**config.mk**
```make
export PLATFORM = ihp-sg13g2
export DESIGN_NAME = acc_mem_arbiter
export DESIGN_NICKNAME = d
export VERILOG_FILES = /design/src/rtl/acc_mem_arb_pkg.sv /design/src/rtl/acc_line_buffer.sv /design/src/rtl/acc_mem_arbiter.sv
export SDC_FILE = /design/constraint.sdc
export NUM_CORES = 1
export LEC_CHECK = 0
export BUFFER_PORTS_ARGS = -buffer_cell sg13g2_buf_4
export CORE_MARGIN = 18
export CORE_UTILIZATION = 44
export CTS_BUF_LIST = sg13g2_buf_8
export DETAILED_ROUTE_END_ITERATION = 8
export PLACE_DENSITY = 0.7
export SLEW_MARGIN = 20
export SYNTH_ARGS = -nofsm -noshare
export SYNTH_HDL_FRONTEND = slang
export SYNTH_HIERARCHICAL = 1
export SYNTH_SLANG_ARGS = --single-unit
```
**constraint.sdc**
```tcl
create_clock -name clk -period 1.8 [get_ports clk]
set_input_delay 0.36 -clock clk [delete_from_list [all_inputs] [get_ports clk]]
set_output_delay 0.36 -clock clk [all_outputs]
set_load 0.02 [all_outputs]
```
**src/rtl/acc_mem_arb_pkg.sv**
```systemverilog
// acc_mem_arb_pkg: shared state encoding and line geometry for the accelerator memory arbiter
package acc_mem_arb_pkg;
  localparam int LINE_WORDS = 16;
  localparam int IDX_W = $clog2(LINE_WORDS);
  localparam int CNT_W = IDX_W + 1;
  typedef enum logic [2:0] {IDLE, RD_BURST, RD_VALID, WR, WR_DONE} arb_state_t;
endpackage

```
**src/rtl/acc_line_buffer.sv**
```systemverilog
// acc_line_buffer: line register assembled one word at a time, cleared by reset
module acc_line_buffer
  import acc_mem_arb_pkg::*;
#(
  parameter int WORD_SIZE = 32
) (
  input  logic                              clk,
  input  logic                              rst_n,
  input  logic                              wr_en,
  input  logic [IDX_W-1:0]                  wr_idx,
  input  logic [WORD_SIZE-1:0]              wr_data,
  output logic [LINE_WORDS*WORD_SIZE-1:0]   line
);
  logic [LINE_WORDS-1:0][WORD_SIZE-1:0] words_q, words_d;
  always_comb begin
    words_d = words_q;
    if (wr_en) words_d[wr_idx] = wr_data;
  end
  always_ff @(posedge clk or negedge rst_n) begin
    if (!rst_n) words_q <= '0;
    else words_q <= words_d;
  end
  assign line = words_q;
endmodule

```
**src/rtl/acc_mem_arbiter.sv**
```systemverilog
// acc_mem_arbiter: shares one word-wide memory port, CPU first, accelerator in CPU-idle cycles
module acc_mem_arbiter
  import acc_mem_arb_pkg::*;
#(
  parameter int ADDR_SIZE   = 16,
  parameter int WORD_SIZE   = 32,
  parameter int LINE_SIZE   = LINE_WORDS * WORD_SIZE,
  parameter int ADDR_STRIDE = 1
) (
  input  logic                 clk,
  input  logic                 rst_n,
  input  logic [ADDR_SIZE-1:0] cpu_mem_addr,
  input  logic                 cpu_mem_rd_en,
  input  logic                 cpu_mem_wr_en,
  input  logic [WORD_SIZE-1:0] cpu_mem_wr_data,
  output logic [WORD_SIZE-1:0] cpu_mem_rd_data,
  input  logic                 acc_rd_en,
  input  logic [ADDR_SIZE-1:0] acc_rd_addr,
  output logic [LINE_SIZE-1:0] acc_rd_data,
  output logic                 acc_rd_data_valid,
  input  logic                 acc_wr_en,
  input  logic [ADDR_SIZE-1:0] acc_wr_addr,
  input  logic [WORD_SIZE-1:0] acc_wr_data,
  output logic                 acc_wr_done,
  output logic [ADDR_SIZE-1:0] mem_addr,
  output logic                 mem_rd_en,
  output logic                 mem_wr_en,
  output logic [WORD_SIZE-1:0] mem_wr_data,
  input  logic [WORD_SIZE-1:0] mem_rd_data
);
  arb_state_t state_q, state_d;
  logic [CNT_W-1:0] issued_q, issued_d, returned_q, returned_d;
  logic pend_q, pend_d;
  logic [ADDR_SIZE-1:0] base_q, base_d, wr_addr_q, wr_addr_d;
  logic [WORD_SIZE-1:0] wr_data_q, wr_data_d;
  logic cpu_busy, start_rd, start_wr, issue_rd, issue_wr;
  logic [ADDR_SIZE-1:0] rd_addr;
  assign cpu_busy = cpu_mem_rd_en | cpu_mem_wr_en;
  assign cpu_mem_rd_data = mem_rd_data;
  always_ff @(posedge clk or negedge rst_n) begin
    if (!rst_n) state_q <= IDLE;
    else state_q <= state_d;
  end
  always_comb begin
    state_d = state_q;
    case (state_q)
      IDLE:     state_d = acc_rd_en ? RD_BURST : acc_wr_en ? WR : IDLE;
      RD_BURST: state_d = (returned_d == CNT_W'(LINE_WORDS)) ? RD_VALID : RD_BURST;
      WR:       state_d = cpu_busy ? WR : WR_DONE;
      default:  state_d = IDLE;
    endcase
  end
  always_comb begin
    acc_rd_data_valid = state_q == RD_VALID;
    acc_wr_done       = state_q == WR_DONE;
  end
  always_comb begin
    start_rd   = state_q == IDLE && acc_rd_en;
    start_wr   = state_q == IDLE && !acc_rd_en && acc_wr_en;
    issue_rd   = state_q == RD_BURST && !cpu_busy && issued_q < CNT_W'(LINE_WORDS);
    issue_wr   = state_q == WR && !cpu_busy;
    rd_addr    = base_q + ADDR_SIZE'(ADDR_STRIDE) * ADDR_SIZE'(issued_q);
    issued_d   = start_rd ? '0 : issued_q + CNT_W'(issue_rd);
    returned_d = start_rd ? '0 : returned_q + CNT_W'(pend_q);
    pend_d     = issue_rd;
    base_d     = start_rd ? acc_rd_addr : base_q;
    wr_addr_d  = start_wr ? acc_wr_addr : wr_addr_q;
    wr_data_d  = start_wr ? acc_wr_data : wr_data_q;
  end
  // CPU owns the port whenever it is busy; the accelerator only fills idle cycles
  always_comb begin
    mem_addr    = cpu_busy ? cpu_mem_addr : issue_rd ? rd_addr : issue_wr ? wr_addr_q : '0;
    mem_rd_en   = cpu_busy ? cpu_mem_rd_en : issue_rd;
    mem_wr_en   = cpu_busy ? cpu_mem_wr_en : issue_wr;
    mem_wr_data = cpu_busy ? cpu_mem_wr_data : issue_wr ? wr_data_q : '0;
  end
  always_ff @(posedge clk or negedge rst_n) begin
    if (!rst_n) begin
      issued_q   <= '0;
      returned_q <= '0;
      pend_q     <= 1'b0;
      base_q     <= '0;
      wr_addr_q  <= '0;
      wr_data_q  <= '0;
    end else begin
      issued_q   <= issued_d;
      returned_q <= returned_d;
      pend_q     <= pend_d;
      base_q     <= base_d;
      wr_addr_q  <= wr_addr_d;
      wr_data_q  <= wr_data_d;
    end
  end
  acc_line_buffer #(.WORD_SIZE(WORD_SIZE)) u_line (
    .clk     (clk),
    .rst_n   (rst_n),
    .wr_en   (pend_q),
    .wr_idx  (returned_q[IDX_W-1:0]),
    .wr_data (mem_rd_data),
    .line    (acc_rd_data)
  );
endmodule

```
==> results.md, run 1 <==
- The placed wire-length estimate after detailed placement is 94,800 µm.
- The total number of yosys warnings is 4.
- The wire length after detailed routing is 118,000 µm.
- The count of final max-slew check failures is 0.
- Between clock sinks in the finished design, the worst skew comes to 10.8 ps.
- After layout, the worst setup slack is -58.0 ps.
- The headroom to the max-slew limit is 81.9%.
- The number of global-route vias before repair came to 18,200.
- In this run, CTS created clock tree buffers numbering 92.
- IR analysis of the VDD net gives a maximum drop of 0.00790 V.
- In the global route stage, Metal4 resource usage came out at 0.129%.
- At the pin with the least slew margin, the transition time is 453 ps.
- The number of nets in the finished design is 2,782.
- In the routed design, unresolved DRC markers number 0.
- The flow ran to the end, but the final reports show violations.
- The post-synthesis net count is 1,771.
- The mean cell area of the mapped netlist is 27.1 µm².
- For this block, the initial DRC count from the detailed router was 840.
- The count of input and output buffers is 745.
- The hold violation total from the final report is 0.
- The global-route wire length before repair is 163,000 µm.
- The final critical path time including I/O delays and setup is 1860 ps.
- Dividing the detail-routed wire length by the instance count gives 44.7 µm.
- The die covers 0.124 mm².
- sg13g2_dfrbpq_1 takes more of the synthesized area than any other cell.
- The number of cell instances on the worst register-to-register path is 4.
- Summed over all cells, the static leakage comes to 3070 nW.
- The summed area of non-filler cells in the final layout is 0.0589 mm².
- In this run the worst hold path is classified as input port to flip-flop.
- Global routing finished with a remaining overflow of 0.
- The Metal3 track utilization from global routing is 23.9%.
- Setup repair after global routing could not meet its margin everywhere.
- After detailed routing, the number of vias per cell comes to 6.20.
- The number of buffers between clock root and the deepest sink is 3.
- The setup check on the worst reg-to-reg path leaves a slack of 280 ps.
- Of the cells placed in the final design, the portion with a size suffix greater than 1 is 37.7%.
- The sequential element share of the synthesized area is 65.9%.
- The count of TritonRoute iterations in the first routing pass is 5.
- The number of unique standard cell types used by synthesis is 36.
- The source of the worst register-to-register timing path is returned_q[1].
- The initial antenna violation count is 0.
- The capturing point of the worst reg2reg path is u_line/line[437].
- The TritonCTS sink count is 590.
- The launching element of the worst setup path is state_q[1].
- The buffer cell driving the clock tree root is sg13g2_buf_8.
- After detailed routing, the Metal4 layer carries 2000 µm of wire.
- The capture endpoint of the worst hold path is base_q[6].
- Ranked by total cell area, the synthesized netlist is headed by sg13g2_dfrbpq_1 (66%), sg13g2_mux2_1 (24%), sg13g2_buf_1 (2.0%).
- The worst setup path is captured at an output pin.
- The share of the core filled with cells in the final layout is 59.6%.
- The clock-pin slew of the registers on the worst-case setup and hold paths is 30 ps.
- The data arrival time of the worst path is 1500 ps.
- The most numerous cell in the Yosys netlist is sg13g2_dfrbpq_1.
- The height of the die is 352 µm.
- Global routing consumed, on the Metal2 layer, 23.4% of the routing resources.
- 746 I/O pins were placed.
- TritonCTS built the clock tree.
- The tool flagged a number of max-cap violations equal to 0.
- The placed instances occupy a cell area of 0.0555 mm².
- Detailed routing placed a total of 65,200 µm of wire on Metal3.
- The number of antenna diodes in the final layout is 0.
- Compared with the post-synthesis result, the final layout area differs by 34.4%.
- The total via count after detailed routing is 16,400.
- The source of the worst hold timing path is acc_rd_addr[6].
- At the later pin of the worst-skew pair, clock insertion delay measures 380 ps.
- At the end of routability-driven placement, the weighted congestion stood at 0.642.
- The highest achievable clock rate is 0.538 GHz.
- The routed length on Metal2 is 50,400 µm.
- The number of cells produced by synthesis is 1,621.
- The number of max-fanout violations in the final report is 1.
- Data on the critical path is required at its endpoint by 1440 ps.
- The maximum fanout count along the critical path is 6.
- The final reports fail on fanout limit, setup timing.
- Metal3 is the most crowded layer.
- The largest net degree at the start of global routing is 17.
- The total setup violations reported at the end of the flow is 14.
- Tap insertion was completed with 0 tapcells.
- The flip-flop and latch count after synthesis is 590.
- The worst hold-check slack is 158 ps.
- The total area inside the core boundary comes to 0.0989 mm².
- The area of the mapped netlist is 0.0439 mm².
- The dominant register cell in the synthesized netlist is sg13g2_dfrbpq_1.
- The power density over cell area is 691 mW/mm².
- The CTS H-tree depth is 4.
- In this run the remaining antenna-violating nets after routing total 0.
- After synthesis, the largest area contributor takes up 65.9% of total cell area.
- The overall routing resource usage is 11.9%.
- The cell count of the worst hold path is 3.
- By startpoint and endpoint, the worst setup path is classified as flip-flop to output pin.
- The floorplan step set the die width to 352 µm.
- Counting instances in the post-synthesis netlist gives the leading cell types as sg13g2_dfrbpq_1 (590), sg13g2_mux2_1 (572), sg13g2_buf_1 (122).
- The worst setup path is launched from a flip-flop.
- The starting density of the core is 44.3%.
- The post-route clock period utilization is 103%.
- The cell row count is 83.
report_power, final:
| part | internal (mW) | switching [mW] |
|---|---|---|
| Sequential | 22.4 | 1.63 |
| Combinational | 5.02 | 4.37 |
| Clock | 4.01 | 3.24 |
| Total | 31.5 | 9.23 |
worst max path at each step:
stage / slack [ps] / depth (start not counted) / to
2_1_floorplan: 320 / 7 / mem_addr[11]
3_3_place_gp: 100 / 8 / mem_addr[6]
3_5_place_dp: 70 / 8 / mem_addr[6]
4_1_cts: -20 / 7 / mem_addr[10]
5_1_grt: -170 / 8 / mem_addr[10]
6_report: -60 / 8 / mem_addr[11]
critical path, stage by stage (launching register included):
cell and delay, ps:
sg13g2_dfrbpq_2 210, sg13g2_nor4_2 140, sg13g2_nand3_1 120, sg13g2_buf_4 110, sg13g2_buf_2 110, sg13g2_nor3_1 140, sg13g2_nand3_1 110, sg13g2_nand4_1 70
sg13g2_buf_4 120
state kept, by name (all words and copies together) (netlist names):
| signal | flops |
|---|---|
| pend_q | 1 |
| base_q | 16 |
| wr_data_q | 32 |
| state_q | 3 |
| wr_addr_q | 16 |
| u_line/line | 512 |
| returned_q | 5 |
| issued_q | 5 |
logic make-up (layout without fill, tap and decap cells):
family,after synthesis,count (layout),synth area share [%]
buffers and inverters,227,1245,4.88
multiplexers,574,574,23.7
AO/OA/AOI/OAI,78,78,1.86
AND/OR/NAND/NOR,134,134,3.05
flip-flops,590,590,65.9
XOR/XNOR,18,18,0.595
layout make-up:
class                   instances  area [µm²]
clock buffers                  98        2310
clock inverters                 3        21.8
fillers                      4596       40000
inverters                      40         234
multi-input cells             804       12900
flip-flops and latches        590       28900
repair buffers               1104       14600
metal layers:
layer   vias to the layer above  share of wire [%]
Metal1                     8146                  -
Metal5                        -               0.26
Metal4                       20                1.7
Metal3                      331                 55
Metal2                     7875                 43
metrics by stage:
step	total power, mW	cells	setup TNS [ps]	setup WS, ps
4_1_cts	40.5	2628	-92.7	-25.0
5_1_grt	41.9	2639	-4500	-175
6_report	40.7	2639	-382	-58.0
2_1_floorplan	27.9	1621	0	316
3_3_place_gp	32.9	2490	0	99.4
3_5_place_dp	33.1	2490	0	73.0
repair_timing:
| action | in CTS | in global routing |
|---|---|---|
| pin swaps | 22 | 52 |
| setup buffers | 37 | 13 |
| hold endpoints to repair | 0 | 0 |
| endpoints found under the setup margin | 36 | 48 |
| resized for setup | 33 | 74 |
| hold buffers | 0 | 0 |
cells in the final DEF (no fill, tap or decap), drive strengths merged, types with 10 or more instances in the layout:
cell type | Yosys | layout
buf | 187 | 1202
dfrbpq | 590 | 590
mux2 | 574 | 574
a22oi | 49 | 49
inv | 40 | 43
nor2 | 30 | 30
o21ai | 22 | 22
nand3 | 21 | 21
nand2 | 16 | 16
nor3 | 16 | 16
and2 | 13 | 13
xnor2 | 12 | 12
nand4 | 10 | 10
Power figures use the tool's default switching activity.
==> run 2: changes to the inputs <==
--- a/config.mk
+++ b/config.mk
@@ -10,9 +10,8 @@
 export CORE_UTILIZATION = 44
 export CTS_BUF_LIST = sg13g2_buf_8
 export DETAILED_ROUTE_END_ITERATION = 8
-export PLACE_DENSITY = 0.7
+export PLACE_DENSITY = 0.69
 export SLEW_MARGIN = 20
 export SYNTH_ARGS = -nofsm -noshare
 export SYNTH_HDL_FRONTEND = slang
-export SYNTH_HIERARCHICAL = 1
 export SYNTH_SLANG_ARGS = --single-unit
==> run 2 against run 1 <==
Net effect: the flow still finishes with violations (fanout limit, setup timing); first-iteration DRC count grew 11%; clock power down 0.8%; maximum frequency down 2.0%; largest cell class unchanged; non-clock buffer count up 34; critical path depth shrank 1; highest routed layer unchanged; worst setup slack worse by 38 ps; wire length is 3.8% higher; largest power group unchanged; utilization fell by 0.60 points.
==> results.md, run 2 <==
- The width of the die is 354 µm (was 352 µm).
- The total of hold buffers inserted after clock tree synthesis is 0 (unchanged).
- The summed area of non-filler cells in the final layout is 0.0587 mm² (was 0.0589 mm²).
- The flip-flop count of the largest register, all copies and words added is 512 (unchanged).
- The number of max-fanout violations in the final report is 1 (unchanged).
- The area of the mapped netlist is 0.0445 mm² (was 0.0439 mm²).
- The cell-internal power came to 32.3 mW (was 31.5 mW).
- The power density over cell area was 720 mW/mm² (was 691 mW/mm²).
- The buffer cell driving the clock tree root was sg13g2_buf_8 (unchanged).
- The source of the worst hold timing path was acc_rd_addr[8] (was acc_rd_addr[6]).
- Failing checks: fanout limit, setup timing (unchanged).
- The area growth from synthesis to final layout is 32.0% (was 34.4%).
- The overall power consumption is 42.3 mW (was 40.7 mW).
- The flip-flop and latch count after synthesis is 590 (unchanged).
- The total number of yosys warnings came to 1 (was 4).
- The register-to-register path setup slack is 150 ps (was 280 ps).
- The full die area is 0.125 mm² (was 0.124 mm²).
- The combinational group share of total power is 24.6% (was 23.1%).
- The mean cell area of the mapped netlist is 26.8 µm² (was 27.1 µm²).
- Commonest cells in the synthesized netlist: sg13g2_dfrbpq_1 (590), sg13g2_mux2_1 (572), sg13g2_buf_1 (106) (was sg13g2_dfrbpq_1 (590), sg13g2_mux2_1 (572), sg13g2_buf_1 (122)).
- The final RePlAce weighted congestion is 0.678 (was 0.642).
- The number of nets in the finished design is 2,818 (was 2,782).
- The final critical path time including I/O delays and setup is 1900 ps (was 1860 ps).
- The dominant register cell in the synthesized netlist is sg13g2_dfrbpq_1 (unchanged).
- The fraction of post-synthesis cell area in the top cell type by area is 65.0% (was 65.9%).
- The data arrival time of the worst path is 1540 ps (was 1500 ps).
- The wire length per cell is 45.8 µm (was 44.7 µm).
- The hold violation total from the final report came to 0 (unchanged).
- The antenna diode count is 0 (unchanged).
- The endpoint class of the critical path is an output pin (unchanged).
- The transition at the pin with the smallest max-transition slack is 422 ps (was 453 ps).
- The critical path data required time is 1440 ps (about the same).
- The most numerous cell in the Yosys netlist is sg13g2_dfrbpq_1 (unchanged).
- Result of the run: finished with violations (unchanged).
- The CTS H-tree depth came to 4 (unchanged).
- The share of total power in sequential cells came to 58.4% (was 59.1%).
- The number of buffers between clock root and the deepest sink was 3 (unchanged).
- The final setup skew is 10.2 ps (was 10.8 ps).
- The category of the worst setup path launch point is a flip-flop (unchanged).
- The switching share of power is 23.5% (was 22.7%).
- The type of the tightest min-delay check is input port to flip-flop (unchanged).
- The worst slack at placement is 60.3 ps (was 73.0 ps).
- The cell count after placement was 2,499 (was 2,490).
- The post-synthesis net count is 1,810 (was 1,771).
- The maximum fanout count along the critical path came to 5 (was 6).
- The count of input and output buffers is 745 (unchanged).
- The overall routing resource usage was 12.3% (was 11.9%).
- The capturing point of the worst reg2reg path is state_q[0] (was u_line/line[437]).
- The starting density of the core was 44.7% (was 44.3%).
- The number of cells produced by synthesis is 1,660 (was 1,621).
- The combined area of the multi-input logic cells is 0.0128 mm² (was 0.0129 mm²).
- The TritonCTS clock tree is done (unchanged).
- The cell count of the worst hold path is 3 (unchanged).
- RSZ-0062 raised after global routing: true (unchanged).
- The per-cell via count in the routed design is 6.20 (about the same).
- The reported leakage power is 3110 nW (was 3070 nW).
- The type of the setup path with the least slack is flip-flop to output pin (unchanged).
- The global-route wire length before repair was 168,000 µm (was 163,000 µm).
- The setup TNS is -614 ps (was -382 ps).
- The area of the placeable core is 0.0995 mm² (was 0.0989 mm²).
- The worst hold-check slack is 138 ps (was 158 ps).
- The largest net degree at the start of global routing was 17 (unchanged).
- The count of placed standard cells in the final layout, fillers left out came to 2,673 (was 2,639).
- The cell row count is 83 (unchanged).
- The highest achievable clock rate is 0.527 GHz (was 0.538 GHz).
- The clock-pin slew of the registers on the worst-case setup and hold paths is 30 ps (about the same).
- The count of pins on the block boundary is 746 (unchanged).
- The capture endpoint of the worst hold path is base_q[8] (was base_q[6]).
- Dominant cells by area after synthesis: sg13g2_dfrbpq_1 (65%), sg13g2_mux2_1 (23%), sg13g2_buf_8 (2.0%) (was sg13g2_dfrbpq_1 (66%), sg13g2_mux2_1 (24%), sg13g2_buf_1 (2.0%)).
- The switching power summed over all nets is 9.93 mW (was 9.23 mW).
- The DRC violation count after routing is 0 (unchanged).
- The number of global-route vias before repair was 18,100 (was 18,200).
- The layout cell share with drive strength beyond 1 was 36.6% (was 37.7%).
- The most common library cell in the layout ignoring fill and taps is sg13g2_buf_4 (unchanged).
- Top library cells by usage in the layout, fill and taps aside: sg13g2_buf_4 (740), sg13g2_dfrbpq_1 (573), sg13g2_mux2_1 (572) (was sg13g2_buf_4 (727), sg13g2_dfrbpq_1 (573), sg13g2_mux2_1 (572)).
- The post-route clock period utilization is 105% (was 103%).
- The headroom to the max-slew limit is 83.2% (was 81.9%).
- The dominant cell type by area after synthesis is sg13g2_dfrbpq_1 (unchanged).
- The number of CTS-inserted buffers is 91 (was 92).
- The height of the die came to 354 µm (was 352 µm).
- The count of final max-slew check failures was 0 (unchanged).
- The overall overflow remaining after global route is 0 (unchanged).
- The initial antenna violation count is 0 (unchanged).
- The wire length after detailed routing is 122,000 µm (was 118,000 µm).
- The clock latency reported for the late side of the worst-skew pair is 390 ps (was 380 ps).
- The number of maximum-capacitance constraint violations is 0 (unchanged).
- The number of cell instances on the worst register-to-register path is 18 (was 4).
- The combined flip-flop and latch cell area is 0.0289 mm² (unchanged).
- The placed wire-length estimate after detailed placement is 97,500 µm (was 94,800 µm).
- The source of the worst register-to-register timing path is state_q[0] (was returned_q[1]).
- The number of well taps is 0 (unchanged).
- The share of the core filled with cells in the final layout is 59.0% (was 59.6%).
- The setup slack after layout is -96.1 ps (was -58.0 ps).
- The placed standard-cell area was 0.0553 mm² (was 0.0555 mm²).
- The number of unique standard cell types used by synthesis is 36 (unchanged).
- The antenna violation net count after detailed routing came to 0 (unchanged).
- The clock share of power is 17.0% (was 17.8%).
- The worst supply voltage drop on vdd was 0.00971 V (was 0.00790 V).
- The total via count after detailed routing is 16,600 (was 16,400).
- The TritonCTS sink count is 590 (unchanged).
- The violation count after the first detailed-routing iteration is 932 (was 840).
- The total setup violations reported at the end of the flow is 16 (was 14).
- The sequential element share of the synthesized area is 65.0% (was 65.9%).
- The number of filler cells placed in the layout was 4,670 (was 4,596).
- The count of TritonRoute iterations in the first routing pass is 5 (unchanged).
## run 2: metal layers
metal   wire length (µm)  track usage [%]
Metal2             53200             24.7
Metal3             66100             24.1
Metal4              2580            0.225
Metal5               483           0.0864
## run 2: logic make-up after synthesis
family	after synthesis	synth area share, %
xor gates and xnor gates	15	0.489
buffers and inverters	265	6.43
and+or+nand+nor	131	2.71
DFF	590	65.0
AOI/OAI and AO/OA	86	2.03
muxes	573	23.4
## run 2: area by class of cell
class / instances / share of cell area, %
timing repair buffer: 1138 / 24.6
sequential: 590 / 49.3
clock inverter: 1 / 0.0124
multi-input combinational: 805 / 21.8
clock buffer: 97 / 3.90
inverter: 42 / 0.414
## run 2: worst max-delay path: stages (launching register included)
cell and delay, ps:
sg13g2_dfrbpq_2 220, sg13g2_o21ai_1 160, sg13g2_o21ai_1 170, sg13g2_buf_2 130, sg13g2_and2_2 110, sg13g2_nand3_1 50
sg13g2_nand4_1 170, sg13g2_buf_4 140
## run 2: repair_timing
item                                   in CTS  in global routing
setup endpoints to repair                  47                 44
resized for setup                          41                 55
endpoints found under the hold margin       0                  0
setup buffers                              58                 27
pin swaps                                  28                 44
## run 2: power by group through the flow
stage               combinational (mW)  clock [mW]  sequential [mW]
floorplan                         3.42           0             25.5
global placement                  9.74           0             24.7
detailed placement                9.86           0             24.7
CTS                               10.1        7.21             24.6
global route                      10.9        7.66             24.9
finish                            10.4        7.19             24.7
## run 2: worst max-delay path by stage
stage | slack (ps) | from | endpoint | depth (start not counted)
finish | -100 | issued_q[3] | mem_addr[10] | 7
global route | -240 | issued_q[3] | mem_addr[11] | 7
CTS | -50 | base_q[3] | mem_addr[14] | 7
detailed placement | 60 | cpu_mem_rd_en | mem_addr[11] | 9
global placement | 110 | cpu_mem_rd_en | mem_addr[10] | 9
floorplan | 330 | issued_q[2] | mem_addr[10] | 9
==> run 3: changes to the inputs <==
==> constraint.sdc (replaced) <==
create_clock -name clk -period 2.5 [get_ports clk]
set_input_delay 0.5 -clock clk [delete_from_list [all_inputs] [get_ports clk]]
set_output_delay 0.5 -clock clk [all_outputs]
set_load 0.02 [all_outputs]
==> run 3 against run 2 <==
Net effect: the run ends with fanout limit unresolved; clock skew is 1.9 ps lower; cell area is 2.4% lower; count of clock-buffer cells in the layout stayed put; wire length is 2.3% lower; critical endpoint is now mem_wr_data[13].
==> results.md, run 3 (synthesis gave the netlist of run 2 again) <==
- Result of the run: finished with violations (unchanged).
- Failing checks: fanout limit (was fanout limit, setup timing).
- The starting density of the core is 44.7% (unchanged).
- The category of the worst setup path launch point is a flip-flop (unchanged).
- The TritonCTS sink count is 590 (unchanged).
- The antenna violation net count after detailed routing came to 0 (unchanged).
- The area growth from synthesis to final layout is 28.8% (was 32.0%).
- The switching power summed over all nets is 7.03 mW (was 9.93 mW).
- The highest achievable clock rate is 0.437 GHz.
- The number of filler cells placed in the layout is 4,774 (was 4,670).
- The share of total power in sequential cells is 59.2% (was 58.4%).
- The number of CTS-inserted buffers is 92 (was 91).
- The full die area is 0.125 mm² (unchanged).
- The wire length on Metal4 is 1340 µm (was 2580 µm).
- The placed wire-length estimate after detailed placement is 97,900 µm (was 97,500 µm).
- The critical path data required time is 2000 ps (was 1440 ps).
- The total via count after detailed routing was 16,100 (was 16,600).
- The wire length per cell was 46.3 µm (was 45.8 µm).
- The share of the core filled with cells in the final layout is 57.6% (was 59.0%).
- The final RePlAce weighted congestion is 0.673 (was 0.678).
- The sum of Metal3 wire segment lengths after detailed routing came to 66,300 µm (was 66,100 µm).
- The hold violation total from the final report is 0 (unchanged).
- The total setup violations reported at the end of the flow is 0 (was 16).
- The initial antenna violation count is 0 (unchanged).
- The area of the placeable core was 0.0995 mm² (unchanged).
- The headroom to the max-slew limit was 70.5% (was 83.2%).
- The final setup skew is 8.28 ps (was 10.2 ps).
- The maximum fanout count along the critical path is 8 (was 5).
- The setup TNS came to 0 ps (was -614 ps).
- The most common library cell in the layout ignoring fill and taps is sg13g2_buf_4 (unchanged).
- The number of global-route vias before repair came to 18,100 (about the same).
- The number of nets in the finished design is 2,725 (was 2,818).
- The clock share of power is 17.3% (was 17.0%).
- The number of maximum-capacitance constraint violations is 0 (unchanged).
- The largest net degree at the start of global routing is 17 (unchanged).
- The reported leakage power is 3160 nW (was 3110 nW).
- The height of the die is 354 µm (unchanged).
- The overall overflow remaining after global route was 0 (unchanged).
- The switching share of power is 23.4% (was 23.5%).
- Dividing the final minimum period by the clock period gives 91.5%.
- The worst supply voltage drop on vdd is 0.0173 V (was 0.00971 V).
- The buffer cell driving the clock tree root is sg13g2_buf_8 (unchanged).
- The type of the setup path with the least slack is flip-flop to output pin (unchanged).
- The count of input and output buffers came to 745 (unchanged).
- Top library cells by usage in the layout, fill and taps aside: sg13g2_buf_4 (751), sg13g2_dfrbpq_1 (590), sg13g2_mux2_1 (572) (was sg13g2_buf_4 (740), sg13g2_dfrbpq_1 (573), sg13g2_mux2_1 (572)).
- The number of buffers between clock root and the deepest sink is 3 (unchanged).
- RSZ-0062 raised after global routing: false (was true).
- The cell count of the worst hold path is 3 (unchanged).
- The layout cell share with drive strength beyond 1 came to 34.5% (was 36.6%).
- The flip-flop count of the largest register, all copies and words added is 512 (unchanged).
- The count of pins on the block boundary was 746 (unchanged).
- The uppermost signal routing layer after detailed routing is Metal5 (unchanged).
- The cell-internal power is 23.0 mW (was 32.3 mW).
- The overall routing resource usage came to 12.2% (was 12.3%).
- The clock latency reported for the late side of the worst-skew pair was 380 ps (was 390 ps).
- The number of max-fanout violations in the final report was 1 (unchanged).
- The number of cell instances on the worst register-to-register path is 5 (was 18).
- The combined area of the multi-input logic cells was 0.0127 mm² (was 0.0128 mm²).
- The count of final max-slew check failures is 0 (unchanged).
- The wire length after detailed routing came to 120,000 µm (was 122,000 µm).
- The antenna diode count is 0 (unchanged).
- The TritonCTS clock tree is done (unchanged).
- The type of the tightest min-delay check was input port to flip-flop (unchanged).
- The DRC violation count after routing is 0 (unchanged).
- The count of TritonRoute iterations in the first routing pass was 5 (unchanged).
- The violation count after the first detailed-routing iteration is 866 (was 932).
- The transition at the pin with the smallest max-transition slack is 740 ps (was 422 ps).
- The clock-pin slew of the registers on the worst-case setup and hold paths is 30 ps (about the same).
- The global-route wire length before repair is 167,000 µm (was 168,000 µm).
- The per-cell via count in the routed design is 6.25 (was 6.20).
- The width of the die is 354 µm (unchanged).
- The combinational group share of total power was 23.4% (was 24.6%).
- The power density over cell area is 524 mW/mm² (was 720 mW/mm²).
- The number of well taps came to 0 (unchanged).
- The combined flip-flop and latch cell area is 0.0289 mm² (about the same).
- The data arrival time of the worst path is 1790 ps (was 1540 ps).
- The routed length on Metal2 was 51,900 µm (was 53,200 µm).
- The CTS H-tree depth came to 4 (unchanged).
- The endpoint class of the critical path was an output pin (unchanged).
- Counting I/O delays and the setup requirement, the final critical path takes 2290 ps.
- The cell row count came to 83 (unchanged).
## run 3: timing repair
action | CTS | global route
hold buffers | 0 | 0
gates resized for setup | 0 | 0
setup endpoints to repair | 0 | 1
setup buffers | 0 | 3
## run 3: per-layer routing
layer,track usage [%],vias up
Metal1,-,8050
Metal3,24.3,250
Metal4,0,12
Metal2,24.1,7823
Metal5,0,-
## run 3: critical path, cell delays in order, from the launching register on
cell and delay, ps:
sg13g2_dfrbpq_1 270, sg13g2_nand2b_1 170, sg13g2_nor3_1 170, sg13g2_buf_1 180, sg13g2_buf_2 140, sg13g2_buf_1 180, sg13g2_a22oi_1 130, sg13g2_inv_1 60
sg13g2_buf_4 100
## run 3: power by group through the flow
stage | logic (mW) | clock network, mW | registers (mW)
2_1_floorplan | 2.46 | 0 | 18.3
3_3_place_gp | 6.98 | 0 | 17.8
3_5_place_dp | 7.07 | 0 | 17.8
4_1_cts | 7.06 | 5.22 | 17.8
5_1_grt | 7.42 | 5.57 | 18.0
6_report | 7.04 | 5.20 | 17.8
## run 3: worst paths after layout
check	startpoint	endpoint	slack [ps]
hold / removal	acc_rd_addr[8]	base_q[8]	280
setup reg to reg	returned_q[1]	u_line.line[229]	580
hold reg to reg	u_line.line[465]	u_line.line[465]	320
setup / recovery	state_q[0]	mem_wr_data[13]	210
min in group asynchronous	rst_n	u_line.line[390]	520
max in group asynchronous	rst_n	u_line.line[87]	1320
## run 3: cell type report
cell class | instances | area share (%)
clock buffers | 97 | 3.99
clock inverters | 4 | 0.0633
inverters | 42 | 0.409
multi-input cells | 805 | 22.2
flip-flops and latches | 590 | 50.5
repair buffers | 1044 | 22.9
## run 3: per-stage QoR
stage / total power [mW] / std cells / hold WS (ps) / instance area, µm² / setup WS (ps)
finish: 30.0 / 2582 / 277 / 57300 / 213
detailed placement: 24.9 / 2478 / 312 / 54900 / 315
global route: 30.9 / 2582 / 203 / 57300 / 56.9
global placement: 24.8 / 2478 / 311 / 54900 / 368
floorplan: 20.8 / 1660 / 300 / 44500 / 765
CTS: 30.1 / 2579 / 214 / 57300 / 169
